This design was run with a modified .lib file in place of the original IHP SG13G2 PDK's. Gate delays, capacitances and power were changed (see the excerpt below), so these are not the results of the original IHP SG13G2. The PDK's .lef, .gds and wire RC files are unchanged.

### config.mk
export PLATFORM = ihp-sg13g2
export DESIGN_NAME = astro_barrier_engine
export DESIGN_NICKNAME = d
export VERILOG_FILES = /design/src/rtl/astro_pkg.sv /design/src/rtl/astro_target.sv /design/src/rtl/astro_barrier_engine.sv
export SDC_FILE = /design/constraint.sdc
export NUM_CORES = 1
export LEC_CHECK = 0
export BUFFER_PORTS_ARGS = -buffer_cell sg13g2_buf_2
export CORE_AREA = 25 25 257 260
export DETAILED_ROUTE_END_ITERATION = 8
export DIE_AREA = 0 0 282 285
export LIB_FILES = /design/modified/sg13g2_stdcell_typ_1p20V_25C.lib
export PLACE_DENSITY = 0.59
export SETUP_SLACK_MARGIN = 0.2
export SLEW_MARGIN = 20
export SYNTH_ARGS = -nofsm -noshare
export SYNTH_HDL_FRONTEND = slang
export SYNTH_HIERARCHICAL = 1
export SYNTH_SLANG_ARGS = --single-unit
### constraint.sdc
create_clock -name clk -period 3.4 [get_ports clk]
set_input_delay 0 -clock clk [delete_from_list [all_inputs] [get_ports clk]]
set_output_delay 0 -clock clk [all_outputs]
set_load 0.005 [all_outputs]
### src/rtl/astro_pkg.sv
// rtl/astro_pkg.sv - shared state encodings and lane geometry for the barrier game
package astro_pkg;

    typedef enum logic [1:0] {
        ST_IDLE = 2'b00,
        ST_PLAY = 2'b01,
        ST_WIN  = 2'b10,
        ST_LOSE = 2'b11
    } state_t;

    localparam int COORD_W_DEF = 10;

    function automatic int lane_top(input int i, input int y0 = 64, input int pitch = 64);
        return y0 + i * pitch;
    endfunction

endpackage

### src/rtl/astro_target.sv
// rtl/astro_target.sv - one bouncing target lane: position, direction, hit flag, hit and pixel compare
module astro_target
    import astro_pkg::*;
#(
    parameter int COORD_W = COORD_W_DEF,
    parameter int IDX     = 0,
    parameter int XL      = 60,
    parameter int XR      = 580,
    parameter int HALF    = 10,
    parameter int H       = 16,
    parameter int Y0      = 64,
    parameter int PITCH   = 64,
    parameter int SPEED   = 1
) (
    input  logic               clk,
    input  logic               reset_bar,
    input  logic               load_i,
    input  logic               adv_i,
    input  logic               hit_set_i,
    input  logic               shot_act_i,
    input  logic [COORD_W-1:0] shot_x_i,
    input  logic [COORD_W-1:0] shot_y_i,
    input  logic [COORD_W-1:0] counter_x_i,
    input  logic [COORD_W-1:0] counter_y_i,
    output logic               hit_o,
    output logic               match_o,
    output logic               pix_o
);
    typedef logic [COORD_W:0] cext_t;

    localparam cext_t TOP    = cext_t'(lane_top(IDX, Y0, PITCH));
    localparam cext_t BOT    = cext_t'(lane_top(IDX, Y0, PITCH) + H - 1);
    localparam cext_t HALF_W = cext_t'(HALF);

    logic [COORD_W-1:0] x_q;
    logic               dir_q;  // 1 = moving left
    logic               hit_q;
    cext_t              x_w;

    assign x_w   = {1'b0, x_q};
    assign hit_o = hit_q;

    always_ff @(posedge clk) begin
        if (!reset_bar || load_i) begin
            x_q   <= COORD_W'(XL + 64 * IDX);
            dir_q <= 1'b0;
            hit_q <= 1'b0;
        end else if (hit_set_i) begin
            hit_q <= 1'b1;
        end else if (adv_i && !hit_q) begin
            // Landing exactly on a bound counts as a bounce, so the next step already reverses.
            if (!dir_q) begin
                if (x_w + cext_t'(SPEED) >= cext_t'(XR)) begin
                    x_q   <= COORD_W'(XR);
                    dir_q <= 1'b1;
                end else begin
                    x_q <= x_q + COORD_W'(SPEED);
                end
            end else begin
                if (x_w <= cext_t'(XL + SPEED)) begin
                    x_q   <= COORD_W'(XL);
                    dir_q <= 1'b0;
                end else begin
                    x_q <= x_q - COORD_W'(SPEED);
                end
            end
        end
    end

    assign match_o = !hit_q && shot_act_i
                  && ({1'b0, shot_x_i} + HALF_W >= x_w) && ({1'b0, shot_x_i} <= x_w + HALF_W)
                  && ({1'b0, shot_y_i} >= TOP) && ({1'b0, shot_y_i} <= BOT);

    assign pix_o = !hit_q
                && ({1'b0, counter_x_i} + HALF_W >= x_w) && ({1'b0, counter_x_i} <= x_w + HALF_W)
                && ({1'b0, counter_y_i} >= TOP) && ({1'b0, counter_y_i} <= BOT);

endmodule

### src/rtl/astro_barrier_engine.sv
// rtl/astro_barrier_engine.sv - barrier game core: ship, single shot, target lanes, game FSM and pixel colour
module astro_barrier_engine
    import astro_pkg::*;
#(
    parameter int NUM_TARGETS = 4,
    parameter int COORD_W     = COORD_W_DEF,
    parameter int X_MIN       = 30,
    parameter int X_MAX       = 610,
    parameter int SHIP_STEP   = 2,
    parameter int SHIP_HALF   = 30,
    parameter int SHIP_ROW    = 7,
    parameter int SHOT_Y0     = 440,
    parameter int SHOT_STEP   = 10,
    parameter int SHOT_HALF   = 10,
    parameter int SHOT_LIMIT  = 8,
    parameter int TGT_XL      = 60,
    parameter int TGT_XR      = 580,
    parameter int TGT_HALF    = 10,
    parameter int TGT_H       = 16,
    parameter int LANE_Y0     = 64,
    parameter int LANE_PITCH  = 64,
    parameter int TGT_SPEED   = 1
) (
    input  logic                   clk,
    input  logic                   reset_bar,
    input  logic                   tick,
    input  logic                   start,
    input  logic                   btn_left,
    input  logic                   btn_right,
    input  logic                   btn_fire,
    input  logic [COORD_W-1:0]     counter_x,
    input  logic [COORD_W-1:0]     counter_y,
    input  logic                   in_display,
    output logic                   vga_r,
    output logic                   vga_g,
    output logic                   vga_b,
    output logic [1:0]             state,
    output logic [3:0]             score,
    output logic [3:0]             shots_left,
    output logic [NUM_TARGETS-1:0] hit_mask,
    output logic [COORD_W-1:0]     ship_x
);
    typedef logic [COORD_W:0] cext_t;

    state_t             state_q;
    logic [COORD_W-1:0] ship_x_q, ship_x_d, shot_x_q, shot_x_d, shot_y_q, shot_y_d;
    logic               shot_act_q, shot_act_d;
    logic [3:0]         score_q, score_d, shots_q, shots_d;
    logic [NUM_TARGETS-1:0] hit_q, match, hit_sel, pix_g, hit_mask_d;
    logic               vga_r_q, vga_g_q, vga_b_q;
    logic               play_tick, load, any_hit, ship_pix, shot_pix;
    cext_t              ship_w, cx_w, cy_w, sx_w, sy_w;

    assign play_tick = tick && start && (state_q == ST_PLAY);
    assign load      = tick && !start;
    assign ship_w    = {1'b0, ship_x_q};
    assign cx_w      = {1'b0, counter_x};
    assign cy_w      = {1'b0, counter_y};
    assign sx_w      = {1'b0, shot_x_q};
    assign sy_w      = {1'b0, shot_y_q};

    for (genvar i = 0; i < NUM_TARGETS; i++) begin : g_tgt
        astro_target #(
            .COORD_W(COORD_W), .IDX(i), .XL(TGT_XL), .XR(TGT_XR), .HALF(TGT_HALF), .H(TGT_H),
            .Y0(LANE_Y0), .PITCH(LANE_PITCH), .SPEED(TGT_SPEED * (i + 1))
        ) u_tgt (
            .clk(clk), .reset_bar(reset_bar), .load_i(load), .adv_i(play_tick),
            .hit_set_i(play_tick && hit_sel[i]), .shot_act_i(shot_act_q),
            .shot_x_i(shot_x_q), .shot_y_i(shot_y_q), .counter_x_i(counter_x), .counter_y_i(counter_y),
            .hit_o(hit_q[i]), .match_o(match[i]), .pix_o(pix_g[i])
        );
    end

    always_comb begin : p_hit_sel
        logic found;
        found   = 1'b0;
        hit_sel = '0;
        for (int i = 0; i < NUM_TARGETS; i++) begin
            if (match[i] && !found) begin
                hit_sel[i] = 1'b1;
                found      = 1'b1;
            end
        end
    end

    assign any_hit    = |hit_sel;
    assign hit_mask_d = hit_q | hit_sel;
    assign score_d    = score_q + {3'b000, any_hit};

    always_comb begin
        ship_x_d = ship_x_q;
        if (btn_right && !btn_left) begin
            if (ship_w + cext_t'(SHIP_STEP) >= cext_t'(X_MAX)) ship_x_d = COORD_W'(X_MAX);
            else                                               ship_x_d = ship_x_q + COORD_W'(SHIP_STEP);
        end else if (btn_left && !btn_right) begin
            if (ship_w <= cext_t'(X_MIN + SHIP_STEP)) ship_x_d = COORD_W'(X_MIN);
            else                                      ship_x_d = ship_x_q - COORD_W'(SHIP_STEP);
        end
    end

    // Fire only from an idle shot, so launch and flight never compete for the shot registers.
    always_comb begin
        shot_act_d = shot_act_q;
        shot_x_d   = shot_x_q;
        shot_y_d   = shot_y_q;
        shots_d    = shots_q;
        if (shot_act_q) begin
            if (any_hit || shot_y_q < COORD_W'(SHOT_STEP)) shot_act_d = 1'b0;
            else                                           shot_y_d   = shot_y_q - COORD_W'(SHOT_STEP);
        end else if (btn_fire && shots_q != 4'd0) begin
            shot_act_d = 1'b1;
            shot_x_d   = ship_x_q;
            shot_y_d   = COORD_W'(SHOT_Y0);
            shots_d    = shots_q - 4'd1;
        end
    end

    always_ff @(posedge clk) begin
        if (!reset_bar || load) begin
            state_q    <= ST_IDLE;
            ship_x_q   <= COORD_W'((X_MIN + X_MAX) / 2);
            shot_act_q <= 1'b0;
            shot_x_q   <= '0;
            shot_y_q   <= '0;
            score_q    <= 4'd0;
            shots_q    <= 4'(SHOT_LIMIT);
        end else if (tick) begin
            case (state_q)
                ST_IDLE: state_q <= ST_PLAY;
                ST_PLAY: begin
                    ship_x_q   <= ship_x_d;
                    shot_act_q <= shot_act_d;
                    shot_x_q   <= shot_x_d;
                    shot_y_q   <= shot_y_d;
                    score_q    <= score_d;
                    shots_q    <= shots_d;
                    if (&hit_mask_d)                        state_q <= ST_WIN;
                    else if (shots_d == 4'd0 && !shot_act_d) state_q <= ST_LOSE;
                end
                default: ;
            endcase
        end
    end

    assign ship_pix = (cx_w + cext_t'(SHIP_HALF) >= ship_w) && (cx_w <= ship_w + cext_t'(SHIP_HALF))
                   && (counter_y[9:6] == 4'(SHIP_ROW));
    assign shot_pix = shot_act_q
                   && (cx_w + cext_t'(SHOT_HALF) >= sx_w) && (cx_w <= sx_w + cext_t'(SHOT_HALF))
                   && (cy_w + cext_t'(SHOT_HALF) >= sy_w) && (cy_w <= sy_w + cext_t'(SHOT_HALF));

    always_ff @(posedge clk) begin
        if (!reset_bar) begin
            vga_r_q <= 1'b0;
            vga_g_q <= 1'b0;
            vga_b_q <= 1'b0;
        end else begin
            vga_r_q <= in_display && ship_pix;
            vga_g_q <= in_display && (|pix_g);
            vga_b_q <= in_display && shot_pix;
        end
    end

    assign vga_r      = vga_r_q;
    assign vga_g      = vga_g_q;
    assign vga_b      = vga_b_q;
    assign state      = state_q;
    assign score      = score_q;
    assign shots_left = shots_q;
    assign hit_mask   = hit_q;
    assign ship_x     = ship_x_q;

endmodule

### ihp-sg13g2_excerpts/config.mk
# Some lines of ihp-sg13g2/config.mk
# The design's config.mk overrides what is set with ?=.
export DONT_USE_CELLS += \
sg13g2_lgcp_1 \
sg13g2_sighold \
sg13g2_slgcp_1 \
sg13g2_dfrbp_2
export IO_PLACER_V ?= Metal2
export IO_PLACER_H ?= Metal3
export MIN_ROUTING_LAYER    ?= Metal2
export MAX_ROUTING_LAYER    ?= Metal5
### ihp-sg13g2_excerpts/tech.lef
# Some lines of ihp-sg13g2/lef/sg13g2_tech.lef
LAYER Metal2
  TYPE ROUTING ;
  DIRECTION VERTICAL ;
  PITCH 0.48 ;
  WIDTH 0.20 ;
END Metal2
LAYER Metal3
  TYPE ROUTING ;
  DIRECTION HORIZONTAL ;
  PITCH 0.42 ;
  WIDTH 0.20 ;
END Metal3
LAYER Metal4
  TYPE ROUTING ;
  DIRECTION VERTICAL ;
  PITCH 0.48 ;
  WIDTH 0.20 ;
END Metal4
LAYER Metal5
  TYPE ROUTING ;
  DIRECTION HORIZONTAL ;
  PITCH 0.42 ;
  WIDTH 0.20 ;
END Metal5
# Some lines of ihp-sg13g2/lef/sg13g2_stdcell.lef
SITE CoreSite
  CLASS CORE ;
  SIZE 0.48 BY 3.78 ;
END CoreSite
### ihp-sg13g2_excerpts/setRC.tcl
# Some lines of ihp-sg13g2/setRC.tcl
# Resistance in kohm and capacitance in pF, per um of wire. Final timing uses extracted values instead.
set_layer_rc -layer Metal2 -resistance 2.53519E-03 -capacitance 1.69121E-04
set_layer_rc -layer Metal3 -resistance 1.54329E-03 -capacitance 1.82832E-04
set_layer_rc -layer Metal4 -resistance 6.31424E-04 -capacitance 1.66454E-04
set_layer_rc -layer Metal5 -resistance 6.84051E-04 -capacitance 8.57431E-05
set_wire_rc -signal -resistance 2.07259E-03 -capacitance 1.73072E-04
set_wire_rc -clock -resistance 2.48603E-03 -capacitance 1.44812E-04
### ihp-sg13g2_excerpts/modified/cells.lib
/* modified .lib: these are not the original PDK's values */
/* Excerpt of the modified library that the flow read. It holds, for a selection of cell families,
   the type with the most instances after synthesis (run 1). Some cells of the worst setup path
   after layout (run 1) are included. Delay tables are given for some arcs of that path, cut to the
   rows and columns near its slews and loads. Where several tables fit an arc's edges, the slowest
   sets its delay; tables that set no delay on this path are left out. Further tables are examples,
   with their first few index points only. Other cells, attributes and tables are omitted. */
/* /design/modified/sg13g2_stdcell_typ_1p20V_25C.lib (modified) */
library (sg13g2_stdcell_typ_1p20V_25C) {
  delay_model : table_lookup;
  capacitive_load_unit (1,pf);
  leakage_power_unit : "1pW";
  time_unit : "1ns";
  voltage_unit : "1V";
  nom_voltage : 1.2;
  power_lut_template (POWER_7x7ds1) {
    variable_1 : input_transition_time;
    variable_2 : total_output_net_capacitance;
  }
  lu_table_template (TIMING_DELAY_7x7ds1) {
    variable_1 : input_net_transition;
    variable_2 : total_output_net_capacitance;
  }
  power_lut_template (passive_POWER_7x1ds1) {
    variable_1 : input_transition_time;
  }
  cell (sg13g2_a21oi_1) {
    area : 9.072;
    cell_leakage_power : 123.635;
    pin (Y) {
      direction : "output";
      function : "!((A1*A2)+B1)";
      internal_power () {
        related_pin : "B1";
        rise_power (POWER_7x7ds1) {
          index_1 ("0.0186, 0.0966");
          index_2 ("0.001, 0.0234, 0.039");
          values ( \
            "0.0014772, 0.00177194, 0.00174475", \
            "0.00143805, 0.00160801, 0.00163964" \
          );
        }
      }
    }
    pin (A1) {
      direction : "input";
      capacitance : 0.00455102;
    }
    pin (A2) {
      direction : "input";
      capacitance : 0.00460473;
    }
    pin (B1) {
      direction : "input";
      capacitance : 0.00434622;
    }
  }
  cell (sg13g2_a221oi_1) {
    area : 14.5152;
    pin (Y) {
      direction : "output";
      function : "!((A1*A2)+(B1*B2)+C1)";
      timing () {
        related_pin : "A1";
        timing_sense : negative_unate;
        timing_type : combinational;
        when : "(A2 * B1 * !B2 * !C1)";
        cell_rise (TIMING_DELAY_7x7ds1) {
          index_1 ("0.0186, 0.0966");
          index_2 ("0.001, 0.0234");
          values ( \
            "0.104654, 0.301203", \
            "0.132434, 0.331044" \
          );
        }
      }
    }
    pin (A1) {
      direction : "input";
      capacitance : 0.00447949;
    }
    pin (A2) {
      direction : "input";
      capacitance : 0.00453373;
    }
    pin (B1) {
      direction : "input";
      capacitance : 0.00441604;
    }
    pin (B2) {
      direction : "input";
      capacitance : 0.00456109;
    }
    pin (C1) {
      direction : "input";
      capacitance : 0.00431241;
    }
  }
  cell (sg13g2_and2_1) {
    area : 9.072;
    cell_leakage_power : 147.243;
    pin (X) {
      direction : "output";
      function : "(A*B)";
    }
    pin (A) {
      direction : "input";
      capacitance : 0.0032799;
    }
    pin (B) {
      direction : "input";
      capacitance : 0.00327159;
    }
  }
  cell (sg13g2_and3_1) {
    area : 12.7008;
    pin (X) {
      direction : "output";
      function : "(A*B*C)";
      timing () {
        related_pin : "C";
        timing_sense : positive_unate;
        timing_type : combinational;
        cell_rise (TIMING_DELAY_7x7ds1) {
          index_1 ("0.0186, 0.0966, 0.174");
          index_2 ("0.001, 0.0234, 0.039");
          values ( \
            "0.112233, 0.194373, 0.242449", \
            "0.14388, 0.226732, 0.274701", \
            "0.166529, 0.25097, 0.299214" \
          );
        }
      }
    }
    pin (A) {
      direction : "input";
      capacitance : 0.00327108;
    }
    pin (B) {
      direction : "input";
      capacitance : 0.00324359;
    }
    pin (C) {
      direction : "input";
      capacitance : 0.003254;
    }
  }
  cell (sg13g2_buf_1) {
    area : 7.2576;
    cell_leakage_power : 133.484;
    pin (X) {
      direction : "output";
      function : "A";
      timing () {
        related_pin : "A";
        timing_sense : positive_unate;
        timing_type : combinational;
        cell_rise (TIMING_DELAY_7x7ds1) {
          index_1 ("0.174, 0.3294, 0.6408");
          index_2 ("0.039, 0.0648");
          values ( \
            "0.192909, 0.257651", \
            "0.221567, 0.286017", \
            "0.262905, 0.327273" \
          );
        }
      }
    }
    pin (A) {
      direction : "input";
      capacitance : 0.00314611;
    }
  }
  cell (sg13g2_dfrbpq_1) {
    area : 48.9888;
    cell_leakage_power : 678.986;
    pin (Q) {
      direction : "output";
      function : "IQ";
      timing () {
        related_pin : "CLK";
        timing_sense : non_unate;
        timing_type : rising_edge;
        cell_rise (TIMING_DELAY_7x7ds1) {
          index_1 ("0.0186, 0.0966, 0.174");
          index_2 ("0.0234, 0.039");
          values ( \
            "0.259221, 0.3099", \
            "0.303851, 0.354667", \
            "0.333742, 0.384545" \
          );
        }
      }
    }
    pin (CLK) {
      direction : "input";
      capacitance : 0.00401604;
      internal_power () {
        rise_power (passive_POWER_7x1ds1) {
          index_1 ("0.0186, 0.0966, 0.174");
          values ( \
            "0.0106049, 0.0102341, 0.0102594" \
          );
        }
      }
    }
    pin (D) {
      direction : "input";
      capacitance : 0.00205845;
    }
    pin (RESET_B) {
      direction : "input";
      capacitance : 0.00737566;
    }
    ff (IQ,IQN) {
      clear : "RESET_B'";
      clocked_on : "CLK";
      next_state : "D";
    }
  }
  cell (sg13g2_inv_1) {
    area : 5.4432;
    cell_leakage_power : 47.2524;
    pin (Y) {
      direction : "output";
      function : "!(A)";
      timing () {
        related_pin : "A";
        timing_sense : negative_unate;
        timing_type : combinational;
        cell_rise (TIMING_DELAY_7x7ds1) {
          index_1 ("0.0186, 0.0966");
          index_2 ("0.001, 0.0234");
          values ( \
            "0.0224155, 0.0925376", \
            "0.0434184, 0.138843" \
          );
        }
      }
    }
    pin (A) {
      direction : "input";
      capacitance : 0.00358431;
    }
  }
  cell (sg13g2_mux2_1) {
    area : 18.144;
    cell_leakage_power : 214.315;
    pin (X) {
      direction : "output";
      function : "(!S*A0)+(S*A1)";
      timing () {
        related_pin : "A0";
        timing_sense : positive_unate;
        timing_type : combinational;
        cell_rise (TIMING_DELAY_7x7ds1) {
          index_1 ("0.0186, 0.0966");
          index_2 ("0.001, 0.0234");
          values ( \
            "0.1112, 0.2106", \
            "0.161187, 0.261055" \
          );
        }
      }
    }
    pin (A0) {
      direction : "input";
      capacitance : 0.00344788;
    }
    pin (A1) {
      direction : "input";
      capacitance : 0.00357692;
    }
    pin (S) {
      direction : "input";
      capacitance : 0.00626238;
    }
  }
  cell (sg13g2_nand2_1) {
    area : 7.2576;
    cell_leakage_power : 96.6823;
    pin (Y) {
      direction : "output";
      function : "!(A*B)";
      timing () {
        related_pin : "B";
        timing_sense : negative_unate;
        timing_type : combinational;
        cell_fall (TIMING_DELAY_7x7ds1) {
          index_1 ("0.0186, 0.0966, 0.174, 0.3294");
          index_2 ("0.001, 0.0234, 0.039");
          values ( \
            "0.0280487, 0.10254, 0.153487", \
            "0.0477555, 0.132048, 0.183622", \
            "0.059177, 0.157087, 0.211202", \
            "0.0738665, 0.198069, 0.258955" \
          );
        }
      }
    }
    pin (A) {
      direction : "input";
      capacitance : 0.00392486;
    }
    pin (B) {
      direction : "input";
      capacitance : 0.00405024;
    }
  }
  cell (sg13g2_nor2_1) {
    area : 7.2576;
    cell_leakage_power : 101.167;
    pin (Y) {
      direction : "output";
      function : "!(A+B)";
    }
    pin (A) {
      direction : "input";
      capacitance : 0.00319271;
    }
    pin (B) {
      direction : "input";
      capacitance : 0.00306501;
    }
  }
  cell (sg13g2_nor2_2) {
    area : 10.8864;
    pin (Y) {
      direction : "output";
      function : "!(A+B)";
      timing () {
        related_pin : "B";
        timing_sense : negative_unate;
        timing_type : combinational;
        cell_rise (TIMING_DELAY_7x7ds1) {
          index_1 ("0.0966, 0.174");
          index_2 ("0.039, 0.0648");
          values ( \
            "0.158334, 0.224607", \
            "0.186934, 0.255032" \
          );
        }
      }
    }
    pin (A) {
      direction : "input";
      capacitance : 0.00609349;
    }
    pin (B) {
      direction : "input";
      capacitance : 0.00588454;
    }
  }
  cell (sg13g2_o21ai_1) {
    area : 9.072;
    cell_leakage_power : 106.378;
    pin (Y) {
      direction : "output";
      function : "!((A1+A2)*B1)";
      timing () {
        related_pin : "A2";
        timing_sense : negative_unate;
        timing_type : combinational;
        cell_fall (TIMING_DELAY_7x7ds1) {
          index_1 ("0.0186, 0.0966");
          index_2 ("0.001, 0.0234");
          values ( \
            "0.033424, 0.113622", \
            "0.0531808, 0.14343" \
          );
        }
      }
      internal_power () {
        related_pin : "B1";
        rise_power (POWER_7x7ds1) {
          index_1 ("0.0186, 0.0966, 0.174");
          index_2 ("0.001, 0.0234");
          values ( \
            "0.00110473, 0.00143974", \
            "0.00100468, 0.00128577", \
            "0.00110141, 0.00119141" \
          );
        }
      }
    }
    pin (A1) {
      direction : "input";
      capacitance : 0.00357384;
    }
    pin (A2) {
      direction : "input";
      capacitance : 0.00354104;
    }
    pin (B1) {
      direction : "input";
      capacitance : 0.00340221;
    }
  }
  cell (sg13g2_or2_1) {
    area : 9.072;
    cell_leakage_power : 114.895;
    pin (X) {
      direction : "output";
      function : "(A+B)";
      timing () {
        related_pin : "A";
        timing_sense : positive_unate;
        timing_type : combinational;
        cell_rise (TIMING_DELAY_7x7ds1) {
          index_1 ("0.0186, 0.0966, 0.174");
          index_2 ("0.001, 0.0234");
          values ( \
            "0.0518574, 0.112554", \
            "0.086048, 0.147226", \
            "0.108097, 0.170075" \
          );
        }
      }
    }
    pin (A) {
      direction : "input";
      capacitance : 0.00303656;
    }
    pin (B) {
      direction : "input";
      capacitance : 0.00282546;
    }
  }
  cell (sg13g2_tiehi) {
    area : 7.2576;
    cell_leakage_power : 45.2916;
    pin (L_HI) {
      direction : "output";
      function : "1";
    }
  }
  cell (sg13g2_xnor2_1) {
    area : 14.5152;
    cell_leakage_power : 249.302;
    pin (Y) {
      direction : "output";
      function : "!(A^B)";
      timing () {
        related_pin : "A";
        timing_sense : non_unate;
        timing_type : combinational;
        cell_rise (TIMING_DELAY_7x7ds1) {
          index_1 ("0.0186, 0.0966, 0.174");
          index_2 ("0.001, 0.0234, 0.039");
          values ( \
            "0.0435169, 0.149132, 0.221078", \
            "0.0655502, 0.174866, 0.247103", \
            "0.0792378, 0.197094, 0.269954" \
          );
        }
      }
    }
    pin (A) {
      direction : "input";
      capacitance : 0.0069148;
    }
    pin (B) {
      direction : "input";
      capacitance : 0.00625862;
    }
  }
}
Results with the modified .lib:
# The excerpt's cells in the synthesized netlist (run 1)
# synth_cells_by_type
cell_type	count	area_um2
o21ai_1	280	2540.2
nor2_1	229	1662.0
a21oi_1	200	1814.4
nand2_1	169	1226.5
inv_1	103	560.6
dfrbpq_1	86	4213.0
a221oi_1	72	1045.1
buf_1	72	522.5
and2_1	54	489.9
xnor2_1	53	769.3
or2_1	35	317.5
and3_1	13	165.1
nor2_2	11	119.8
mux2_1	10	181.4
tiehi	5	36.3
types not in the excerpt (31)	729	8180.1
all cells	2121	23843.8

# Cell delays on the worst setup path of the routed design (run 1)
# With extracted wires. A load is pins plus wire; the timer also models wire resistance, so a delay can differ from the table's value at that load.
# layout_launch
path_type	register to register
launch_clock_arrival_ns	0.3192
# layout_path_arcs
cell_type	arc	edges	wire_delay_in_ns	input_slew_ns	load_cap_pF	arc_delay_ns
dfrbpq_1	CLK->Q	rise->rise	0.0000	0.0318	0.0388	0.3165
buf_1	A->X	rise->rise	0.0006	0.1898	0.0429	0.2049
a21oi_1	A1->Y	rise->fall	0.0002	0.1621	0.0113	0.1381
nor2_1	B->Y	fall->rise	0.0001	0.1010	0.0140	0.1264
nand2_1	B->Y	rise->fall	0.0000	0.1216	0.0200	0.1264
nor2_2	B->Y	fall->rise	0.0005	0.1208	0.0429	0.1771
and3_1	C->X	rise->rise	0.0006	0.1715	0.0103	0.2007
o21ai_1	A2->Y	rise->fall	0.0001	0.0661	0.0060	0.0647
nand3_1	C->Y	fall->rise	0.0001	0.0505	0.0098	0.0570
o21ai_1	A2->Y	rise->fall	0.0000	0.0579	0.0064	0.0638
a221oi_1	A1->Y	fall->rise	0.0001	0.0658	0.0212	0.2994
nor2_1	B->Y	rise->fall	0.0003	0.3124	0.0056	0.0831
nand2_1	B->Y	fall->rise	0.0000	0.0830	0.0106	0.0650
nor3_1	C->Y	rise->fall	0.0001	0.0557	0.0045	0.0390
nor2_1	B->Y	fall->rise	0.0000	0.0526	0.0240	0.1642
and2_2	B->X	rise->rise	0.0008	0.1917	0.0468	0.2495
o21ai_1	B1->Y	rise->fall	0.0013	0.1180	0.0256	0.1557
nor3_1	B->Y	fall->rise	0.0003	0.1427	0.0058	0.1328
a21oi_1	B1->Y	rise->fall	0.0000	0.1050	0.0035	0.0532
nor2_1	B->Y	fall->rise	0.0000	0.0606	0.0034	0.0552
# layout_path_end
arrival_ns	3.0972
t_required_ns	3.5756
path_slack_ns	0.4784

Results with the modified .lib:
==> impl_metrics.csv, run 1 <==
group,metric,value,unit
outcome,status,"finished, violations left",
outcome,violations,"max-fanout violations",
cells_and_area,seq_area,4213,µm²
worst_setup_path,required,3.58,ns
cells_and_area,nets,2405,
clocking,cts_buffers,17,
floorplan,tapCellCount,0,
cells_and_area,drive_gt1_share,5.744,%
sta,tightest_slew,0.5957,ns
routing,routed_wl,62740,µm
place,hpwl,49970,µm
synthesis,yosys.area.top_type_share,17.67,%
sta,maxSlewViolCount,0,
routing,ant_nets,0,
sta,hold_violations,0,
power,peakVddDrop,8133,µV
min_path,worstHoldPathType,"in -> reg",
routing,route.detailed.drc,0,
worst_setup_path,startpoint_type,"register",
global_routing,grt-ovfl-total,0,
clocking,clock-root-buffer,"buf_8",
cells_and_area,mostFrequentLayoutCell,"o21ai_1",
cells_and_area,syn2layout_area_growth,8.735,%
clocking,cts_buffer_depth,2,
sta,timing.fmax,0.3423,GHz
floorplan,dieWidth,282,µm
cells_and_area,diodes,0,
worst_setup_path,crit_chain,"buf_1, a21oi_1, nor2_1, nand2_1, nor2_2, and3_1, o21ai_1, nand3_1, o21ai_1, a221oi_1, nor2_1, nand2_1, nor3_1, nor2_1, and2_2, o21ai_1, nor3_1, a21oi_1, nor2_1",
synthesis,yosysUniqueCellTypes,46,
worst_setup_path,cp-end-kind,"register",
place,portBuffers,53,
place,dp.cells,2352,
synthesis,synthCells,2121,
clocking,cts_tree,"built",
sta,drv_fanout,1,
worst_setup_path,critical_path_arrival,3.10,ns
sta,period_minus_slack,2.922,ns
routing,drtPass1Iterations,5,
cells_and_area,multi_input_area,17270,µm²
floorplan,fp-row-count,61,
floorplan,coreArea,53350,µm²
synthesis,seq_area_frac_synth,17.67,%
worst_setup_path,crit_slowest_cell,"dfrbpq_1",
cells_and_area,final_cells,2385,
run,drv_cap,0,
place,place_congestion,0.4830,
routing,drt-initial-drc-count,1208,
sta,finalSetupTns,0,ns
place,place_area,24990,µm²
worst_setup_path,critPathMaxStageDelay,0.32,ns
floorplan,io_pins,55,
sta,fin_crit_sh,85.93,%
worst_setup_path,ff2ff_path_depth,19,
sta,final-setup-viol-count,0,
cells_and_area,final_cell_mix,"o21ai_1, buf_1, nor2_1",
clocking,clk_latency,0.32,ns
routing,vias,16280,
global_routing,grt_pass1_wl,97930,µm
global_routing,grt_antenna_before_repair,0,
global_routing,grt_pass1_vias,15270,
synthesis,syn_avg_cell_area,11.24,µm²
routing,wire_per_inst,26.31,µm
global_routing,grt_usage,9.936,%
clocking,cts_sinks,86,
clocking,htreeDepth,4,
synthesis,ys_ff_latch,86,
floorplan,die-height,285,µm
cells_and_area,fin_util,48.61,%
routing,viasPerCell,6.824,
synthesis,synth_area_leader_cell,"dfrbpq_1",
cells_and_area,fill_cells,3436,
worst_setup_path,worst-path-max-fanout,8,
clocking,clk_pin_slew,0.03,ns
synthesis,synth_warnings,7,
synthesis,yosys-top-cells-area,"dfrbpq_1, o21ai_1, a21oi_1",
power,p_per_area,109.4,nW/µm²
min_path,hold-path-cell-count,4,
sta,slew_headroom,76.24,%
power,cellLeakagePower,1510,nW
cells_and_area,fin_area,25930,µm²
floorplan,die-area,80370,µm²
worst_setup_path,cpMostUsedCell,"nor2_1",
synthesis,netlist_area,23850,µm²
global_routing,grt_max_degree,17,
sta,rsz0062_at_grt,"no",
worst_setup_path,critPathKind,"reg -> reg",
floorplan,start_util,44.70,%
sta,fin_skew,0.004503,ns
clocking,cts_setup_buffers,0,
==> cell families (layout without fill, tap and decap cells) <==
group,Yosys count,after routing,synth area share [%]
XOR/XNOR,64,64,3.896
multiplexers,12,12,1.081
flip-flops,86,86,17.67
AND/OR/NAND/NOR,998,998,37.58
buffers and inverters,258,431,9.733
AO/OA/AOI/OAI,697,697,29.86
other,6,97,0.1826
==> critical path: cells and delay by family (launching register included) <==
| family | cells | cell delay [ns] |
|---|---|---|
| compound gates | 6 | 0.77 |
| buf+inv | 1 | 0.20 |
| flops | 1 | 0.32 |
| simple gates | 12 | 1.48 |
==> layout make-up <==
| class | count | area share [%] |
|---|---|---|
| multi-input cells | 1771 | 66.61 |
| flip-flops and latches | 86 | 16.25 |
| repair buffers | 296 | 8.873 |
| clock buffers | 27 | 3.240 |
| tie cells | 97 | 2.715 |
| inverters | 108 | 2.316 |
==> path summary, 6_finish.rpt <==
check	start	to	slack, ns
setup / recovery	shot_x_q[2]	g_tgt[2].u_tgt/x_q[0]	0.48
hold / removal	btn_right	ship_x[2]	0.1
setup reg to reg	shot_x_q[2]	g_tgt[2].u_tgt/x_q[0]	0.48
hold reg to reg	score[3]	score[3]	0.36
==> what timing repair did <==
action | 4_1_cts | 5_1_grt
resized for setup | 0 | 1
endpoints found under the setup margin | 0 | 1
endpoints found under the hold margin | 7 | 0
hold buffers | 6 | 0
==> flip-flops by register name, indices dropped and copies added, names as in the netlist <==
register / count
ship_x: 9
vga_r: 1
shot_y_q: 9
shot_x_q: 9
vga_g: 1
g_tgt.u_tgt/x_q: 37
state: 2
shots_left: 4
vga_b: 1
shot_act_q: 1
score: 4
g_tgt.u_tgt/hit_o: 4
g_tgt.u_tgt/dir_q: 4
==> Yosys cell counts (all sizes together) <==
cell	n
o21ai	280
nor2	240
a21oi	209
nand2	174
buf	150
inv	108
nand3	107
nand2b	88
dfrbpq	86
nor3	80
a22oi	76
a221oi	72
a21o	60
nor2b	57
and2	54
xnor2	53
nor4	51
nand4	47
or2	36
nand3b	18
and3	15
or3	15
xor2	11
mux2	10
or4	9
and4	7
tiehi	5
mux4	2
tielo	1
==> through the flow <==
| step | total power [mW] | worst slack (ns) | hold slack [ns] |
|---|---|---|---|
| 4_1_cts | 2.858 | 0.4482 | 0.05531 |
| 2_1_floorplan | 1.638 | 0.7819 | 0.09561 |
| 6_report | 2.838 | 0.4784 | 0.09597 |
| 3_5_place_dp | 1.762 | 0.4674 | 0.2140 |
| 3_3_place_gp | 1.755 | 0.6298 | 0.2126 |
| 5_1_grt | 2.959 | 0.2573 | 0.08545 |
==> power breakdown <==
| part | internal (mW) | switching, mW | total [mW] |
|---|---|---|---|
| Sequential | 1.29 | 0.0150 | 1.31 |
| Combinational | 0.120 | 0.335 | 0.455 |
| Clock | 0.575 | 0.498 | 1.07 |
==> metal layers <==
layer   global-route usage [%]  routed length, µm  vias to the layer above
Metal4                  0.2552               3884                        5
Metal1                       -                  -                     8059
Metal5                       0                 16                        -
Metal3                   16.03              28180                      666
Metal2                   24.34              30670                     7545
No activity file was read; power rests on OpenSTA's default activity.
==> run 2, diff against run 1 <==
==> constraint.sdc (replaced) <==
create_clock -name clk -period 3.19 [get_ports clk]
set_input_delay 0 -clock clk [delete_from_list [all_inputs] [get_ports clk]]
set_output_delay 0 -clock clk [all_outputs]
set_load 0.005 [all_outputs]
Results with the modified .lib:
==> impl_metrics.csv, run 2 (synthesis results as in run 1) <==
group,metric,value,unit
routing,vias,16150,
floorplan,die-area,80370,µm²
floorplan,io_pins,55,
routing,viasPerCell,6.742,
worst_setup_path,critical_path_arrival,2.96,ns
power,cellLeakagePower,1499,nW
place,place_area,25050,µm²
worst_setup_path,critPathKind,"reg -> reg",
worst_setup_path,required,3.37,ns
worst_setup_path,worst-path-max-fanout,8,
outcome,status,"finished, violations left",
power,p_per_area,116.0,nW/µm²
routing,wire_per_inst,26.04,µm
global_routing,grt_pass1_wl,97500,µm
cells_and_area,fin_area,26030,µm²
outcome,violations,"max-fanout violations",
power,peakVddDrop,5227,µV
routing,route.detailed.drc,0,
clocking,cts_tree,"built",
clocking,clk_pin_slew,0.03,ns
global_routing,metal4_usage,0.2924,%
global_routing,grt_pass1_vias,15120,
clocking,clk_latency,0.33,ns
floorplan,die-height,285,µm
min_path,worstHoldPathType,"in -> reg",
sta,slew_headroom,80.95,%
global_routing,metal3_usage,15.69,%
place,portBuffers,53,
global_routing,grt-ovfl-total,0,
sta,final-setup-viol-count,0,
cells_and_area,nets,2415,
sta,rsz0062_at_grt,"no",
floorplan,start_util,44.70,%
place,hpwl,50040,µm
global_routing,grt_antenna_before_repair,0,
run,drv_cap,0,
global_routing,grt_usage,9.901,%
worst_setup_path,ff2ff_path_depth,20,
cells_and_area,largest_register_ffs,37,
sta,fin_skew,0.01822,ns
cells_and_area,diodes,0,
routing,drtPass1Iterations,5,
clocking,cts_sinks,86,
floorplan,dieWidth,282,µm
floorplan,tapCellCount,0,
sta,timing.fmax,0.3598,GHz
routing,ant_nets,0,
global_routing,top_usage_layer,"Metal2",
routing,drt-initial-drc-count,1240,
clocking,clock-root-buffer,"buf_8",
place,place_congestion,0.5040,
clocking,cts_buffer_depth,2,
floorplan,fp-row-count,61,
cells_and_area,top_register,"g_tgt.u_tgt/x_q",
sta,hold_violations,0,
cells_and_area,syn2layout_area_growth,9.146,%
cells_and_area,mostFrequentLayoutCell,"o21ai_1",
sta,drv_fanout,1,
clocking,cts_buffers,17,
routing,routed_wl,62360,µm
cells_and_area,drive_gt1_share,6.263,%
sta,maxSlewViolCount,0,
global_routing,grt_max_degree,17,
floorplan,coreArea,53350,µm²
sta,fin_crit_sh,87.13,%
cells_and_area,final_cell_mix,"o21ai_1, buf_1, nor2_1",
sta,whs,0.04998,ns
clocking,htreeDepth,4,
global_routing,metal2_usage,24.58,%
cells_and_area,fin_util,48.79,%
worst_setup_path,cp-end-kind,"register",
worst_setup_path,startpoint_type,"register",
sta,finalSetupTns,0,ns
sta,period_minus_slack,2.780,ns
sta,tightest_slew,0.4776,ns
min_path,hold-path-cell-count,4,
-- run 2: timing repair --
action                                 CTS  global route
setup buffers                            0             4
gates resized for setup                  0            10
setup endpoints to repair                0            38
endpoints found under the hold margin    7             0
hold buffers                             5             0
-- run 2: stage by stage --
| stage | power [mW] | setup WS, ns | std cells |
|---|---|---|---|
| 6_report | 3.020 | 0.4104 | 2395 |
| 4_1_cts | 3.039 | 0.2314 | 2391 |
| 2_1_floorplan | 1.746 | 0.5719 | 2212 |
| 3_5_place_dp | 1.875 | 0.2478 | 2359 |
| 3_3_place_gp | 1.868 | 0.3706 | 2359 |
| 5_1_grt | 3.146 | 0.2015 | 2395 |
-- run 2: layout make-up --
type	count	area, µm²
Fill cell	3470	27320
Clock buffer	27	840.1
Multi-Input combinational cell	1771	17290
Sequential cell	86	4215
Tie cell	97	704.0
Inverter	108	600.6
Timing Repair Buffer	306	2382
-- run 2: worst max-delay path, stage by stage (launching register included) --
cell and delay (ns):
dfrbpq_1 0.33, buf_1 0.20, buf_1 0.21, a21oi_1 0.11
nand2_1 0.05, a221oi_1 0.08, o21ai_1 0.13, or2_1 0.10
nand4_1 0.08, o21ai_1 0.12, a221oi_1 0.07, buf_2 0.11
nor3_2 0.14, nor2b_2 0.17, nand2_1 0.05, o21ai_1 0.17
nand2_2 0.13, buf_1 0.15, a21o_1 0.13, a22oi_1 0.08
nor2_1 0.04
-- run 2: worst paths after layout --
check / start / slack (ns) / end
max: shot_x_q[4] / 0.41 / shot_y_q[2]
min reg2reg: score[3] / 0.36 / score[3]
min: btn_right / 0.05 / ship_x[9]
max reg2reg: shot_x_q[4] / 0.41 / shot_y_q[2]
-- run 2: power breakdown --
group | switching (mW) | internal (mW)
clock | 0.528 | 0.613
sequential | 0.0161 | 1.38
combinational | 0.355 | 0.128
total | 0.900 | 2.12
-- run 2: per-layer routing --
metal   vias up  share of wire [%]  routed length [µm]
Metal1     8095                  -                   -
Metal2     7433                 49               30720
Metal3      616                 44               27510
Metal4        4                6.6                4128
Metal5        -              0.016                  10
==> run 3, diff against run 2 <==
--- a/config.mk
+++ b/config.mk
@@ -6,11 +6,11 @@
 export NUM_CORES = 1
 export LEC_CHECK = 0
 export BUFFER_PORTS_ARGS = -buffer_cell sg13g2_buf_2
-export CORE_AREA = 25 25 257 260
+export CORE_AREA = 25 25 249 252
 export DETAILED_ROUTE_END_ITERATION = 8
-export DIE_AREA = 0 0 282 285
+export DIE_AREA = 0 0 274 277
 export LIB_FILES = /design/modified/sg13g2_stdcell_typ_1p20V_25C.lib
-export PLACE_DENSITY = 0.59
+export PLACE_DENSITY = 0.63
 export SETUP_SLACK_MARGIN = 0.2
 export SLEW_MARGIN = 20
 export SYNTH_ARGS = -nofsm -noshare
Results with the modified .lib:
==> impl_metrics.csv, run 3 (synthesis results as in run 1) <==
group,metric,value,unit
outcome,status,"finished, violations left",
outcome,violations,"max-fanout violations",
clocking,clk_pin_slew,0.03,ns
routing,wl_metal4,4702,µm
cells_and_area,nets,2417,
clocking,cts_tree,"built",
worst_setup_path,critical_path_arrival,3.02,ns
floorplan,coreArea,49780,µm²
sta,final-setup-viol-count,0,
place,place_congestion,0.4985,
routing,wire_per_inst,26.22,µm
global_routing,grt_max_degree,17,
routing,vias,16450,
clocking,cts_sinks,86,
clocking,clk_latency,0.33,ns
sta,finalSetupTns,0,ns
worst_setup_path,required,3.38,ns
place,portBuffers,53,
cells_and_area,final_cell_mix,"o21ai_1, buf_1, nor2_1",
cells_and_area,top_register,"g_tgt.u_tgt/x_q",
power,pwr-share-clk,37.9,%
sta,slew_headroom,82.79,%
power,power_frac_seq,46.0,%
floorplan,tapCellCount,0,
worst_setup_path,rrSetupSlack,0.37,ns
cells_and_area,drive_gt1_share,6.341,%
routing,route.detailed.drc,0,
routing,top_layer,"Metal5",
global_routing,grt-ovfl-total,0,
clocking,cts_buffers,17,
global_routing,grt_pass1_vias,15200,
cells_and_area,fin_util,52.31,%
global_routing,grt_usage,10.50,%
sta,fin_crit_sh,88.53,%
routing,drt-initial-drc-count,1403,
power,cellLeakagePower,1332,nW
power,intPower,2.120,mW
routing,dr_wl_metal3,27800,µm
run,drv_cap,0,
routing,viasPerCell,6.864,
sta,period_minus_slack,2.824,ns
sta,timing.fmax,0.3541,GHz
sta,maxSlewViolCount,0,
worst_setup_path,startpoint_type,"register",
sta,hold_violations,0,
global_routing,grt_antenna_before_repair,0,
power,p_sw,909.7,µW
sta,drv_fanout,1,
min_path,worstHoldPathType,"in -> reg",
place,hpwl,49850,µm
routing,wl_metal2,30250,µm
power,peakVddDrop,4692,µV
power,p_per_area,116.4,nW/µm²
global_routing,grt_pass1_wl,97860,µm
cells_and_area,syn2layout_area_growth,9.199,%
cells_and_area,largest_register_ffs,37,
floorplan,dieWidth,274,µm
clocking,htreeDepth,4,
worst_setup_path,critPathMaxStageDelay,0.32,ns
floorplan,fp-row-count,59,
worst_setup_path,worst-path-max-fanout,7,
worst_setup_path,crit_slowest_cell,"dfrbpq_1",
power,pwr-share-comb,16.1,%
floorplan,die-area,75900,µm²
sta,fin_skew,0.02320,ns
routing,drtPass1Iterations,5,
cells_and_area,diodes,0,
worst_setup_path,crit_chain,"buf_1, buf_1, nor2b_1, a21o_1, a221oi_1, nor4_1, o21ai_1, or2_1, nand4_1, o21ai_1, a221oi_1, buf_1, nor3_2, nor2b_2, nand2_1, o21ai_1, nand2_2, buf_1, a21o_1, a22oi_1, nor2_1",
cells_and_area,fill_cells,3147,
cells_and_area,mostFrequentLayoutCell,"o21ai_1",
power,switching_share,30.02,%
worst_setup_path,cpMostUsedCell,"buf_1",
worst_setup_path,critPathKind,"reg -> reg",
floorplan,die-height,277,µm
clocking,cts_buffer_depth,2,
routing,routed_wl,62860,µm
sta,rsz0062_at_grt,"no",
worst_setup_path,cp-end-kind,"register",
floorplan,io_pins,55,
clocking,clock-root-buffer,"buf_8",
routing,ant_nets,0,
floorplan,start_util,47.91,%
sta,whs,0.04147,ns
sta,tightest_slew,0.4314,ns
run 3: worst max-delay path: cells and delay by family (launching register included):
kind	cells	cell delay, ns
and+or+nand+nor	9	0.87
DFF	1	0.32
buffers and inverters	4	0.59
AOI/OAI and AO/OA	8	0.91
run 3: metal layers:
metal / GRT usage [%] / vias to the layer above
Metal2: 25.84 / 7524
Metal1: - / 8106
Metal3: 16.62 / 812
Metal5: 0.05374 / -
Metal4: 0.5019 / 11
run 3: cell type report:
class	instances	area (µm²)	share of cell area, %
clock buffer	27	840.1	3.226
sequential	86	4217	16.19
multi-input combinational	1771	17280	66.37
timing repair buffer	308	2393	9.190
tie	97	704.0	2.703
inverter	108	602.4	2.313
run 3: timing repair:
action,4_1_cts,5_1_grt
resized for setup,0,10
endpoints found under the setup margin,0,22
endpoints found under the hold margin,7,0
hold buffers,5,0
setup buffers,0,3
run 3: through the flow:
stage	power [mW]	cells	setup slack [ns]	area [µm²]
3_5_place_dp	1.879	2362	0.2785	25070
6_report	3.031	2397	0.3658	26040
2_1_floorplan	1.746	2212	0.5719	24510
4_1_cts	3.044	2394	0.2793	25990
5_1_grt	3.151	2397	0.1882	26040
3_3_place_gp	1.869	2362	0.3782	25070
run 3: worst paths after layout:
| kind | depth (start not counted) | start | end |
|---|---|---|---|
| max | 21 | g_tgt[1].u_tgt/x_q[2] | shot_y_q[2] |
| min | 4 | btn_right | ship_x[9] |
| max reg2reg | 21 | g_tgt[1].u_tgt/x_q[2] | shot_y_q[2] |
| min reg2reg | 2 | score[3] | score[3] |
run 3: power by group through the flow:
stage | logic [mW] | registers [mW] | clock network [mW]
3_3_place_gp | 0.462 | 1.41 | 0
6_report | 0.488 | 1.39 | 1.15
4_1_cts | 0.478 | 1.39 | 1.17
5_1_grt | 0.538 | 1.39 | 1.22
3_5_place_dp | 0.472 | 1.41 | 0
2_1_floorplan | 0.343 | 1.40 | 0
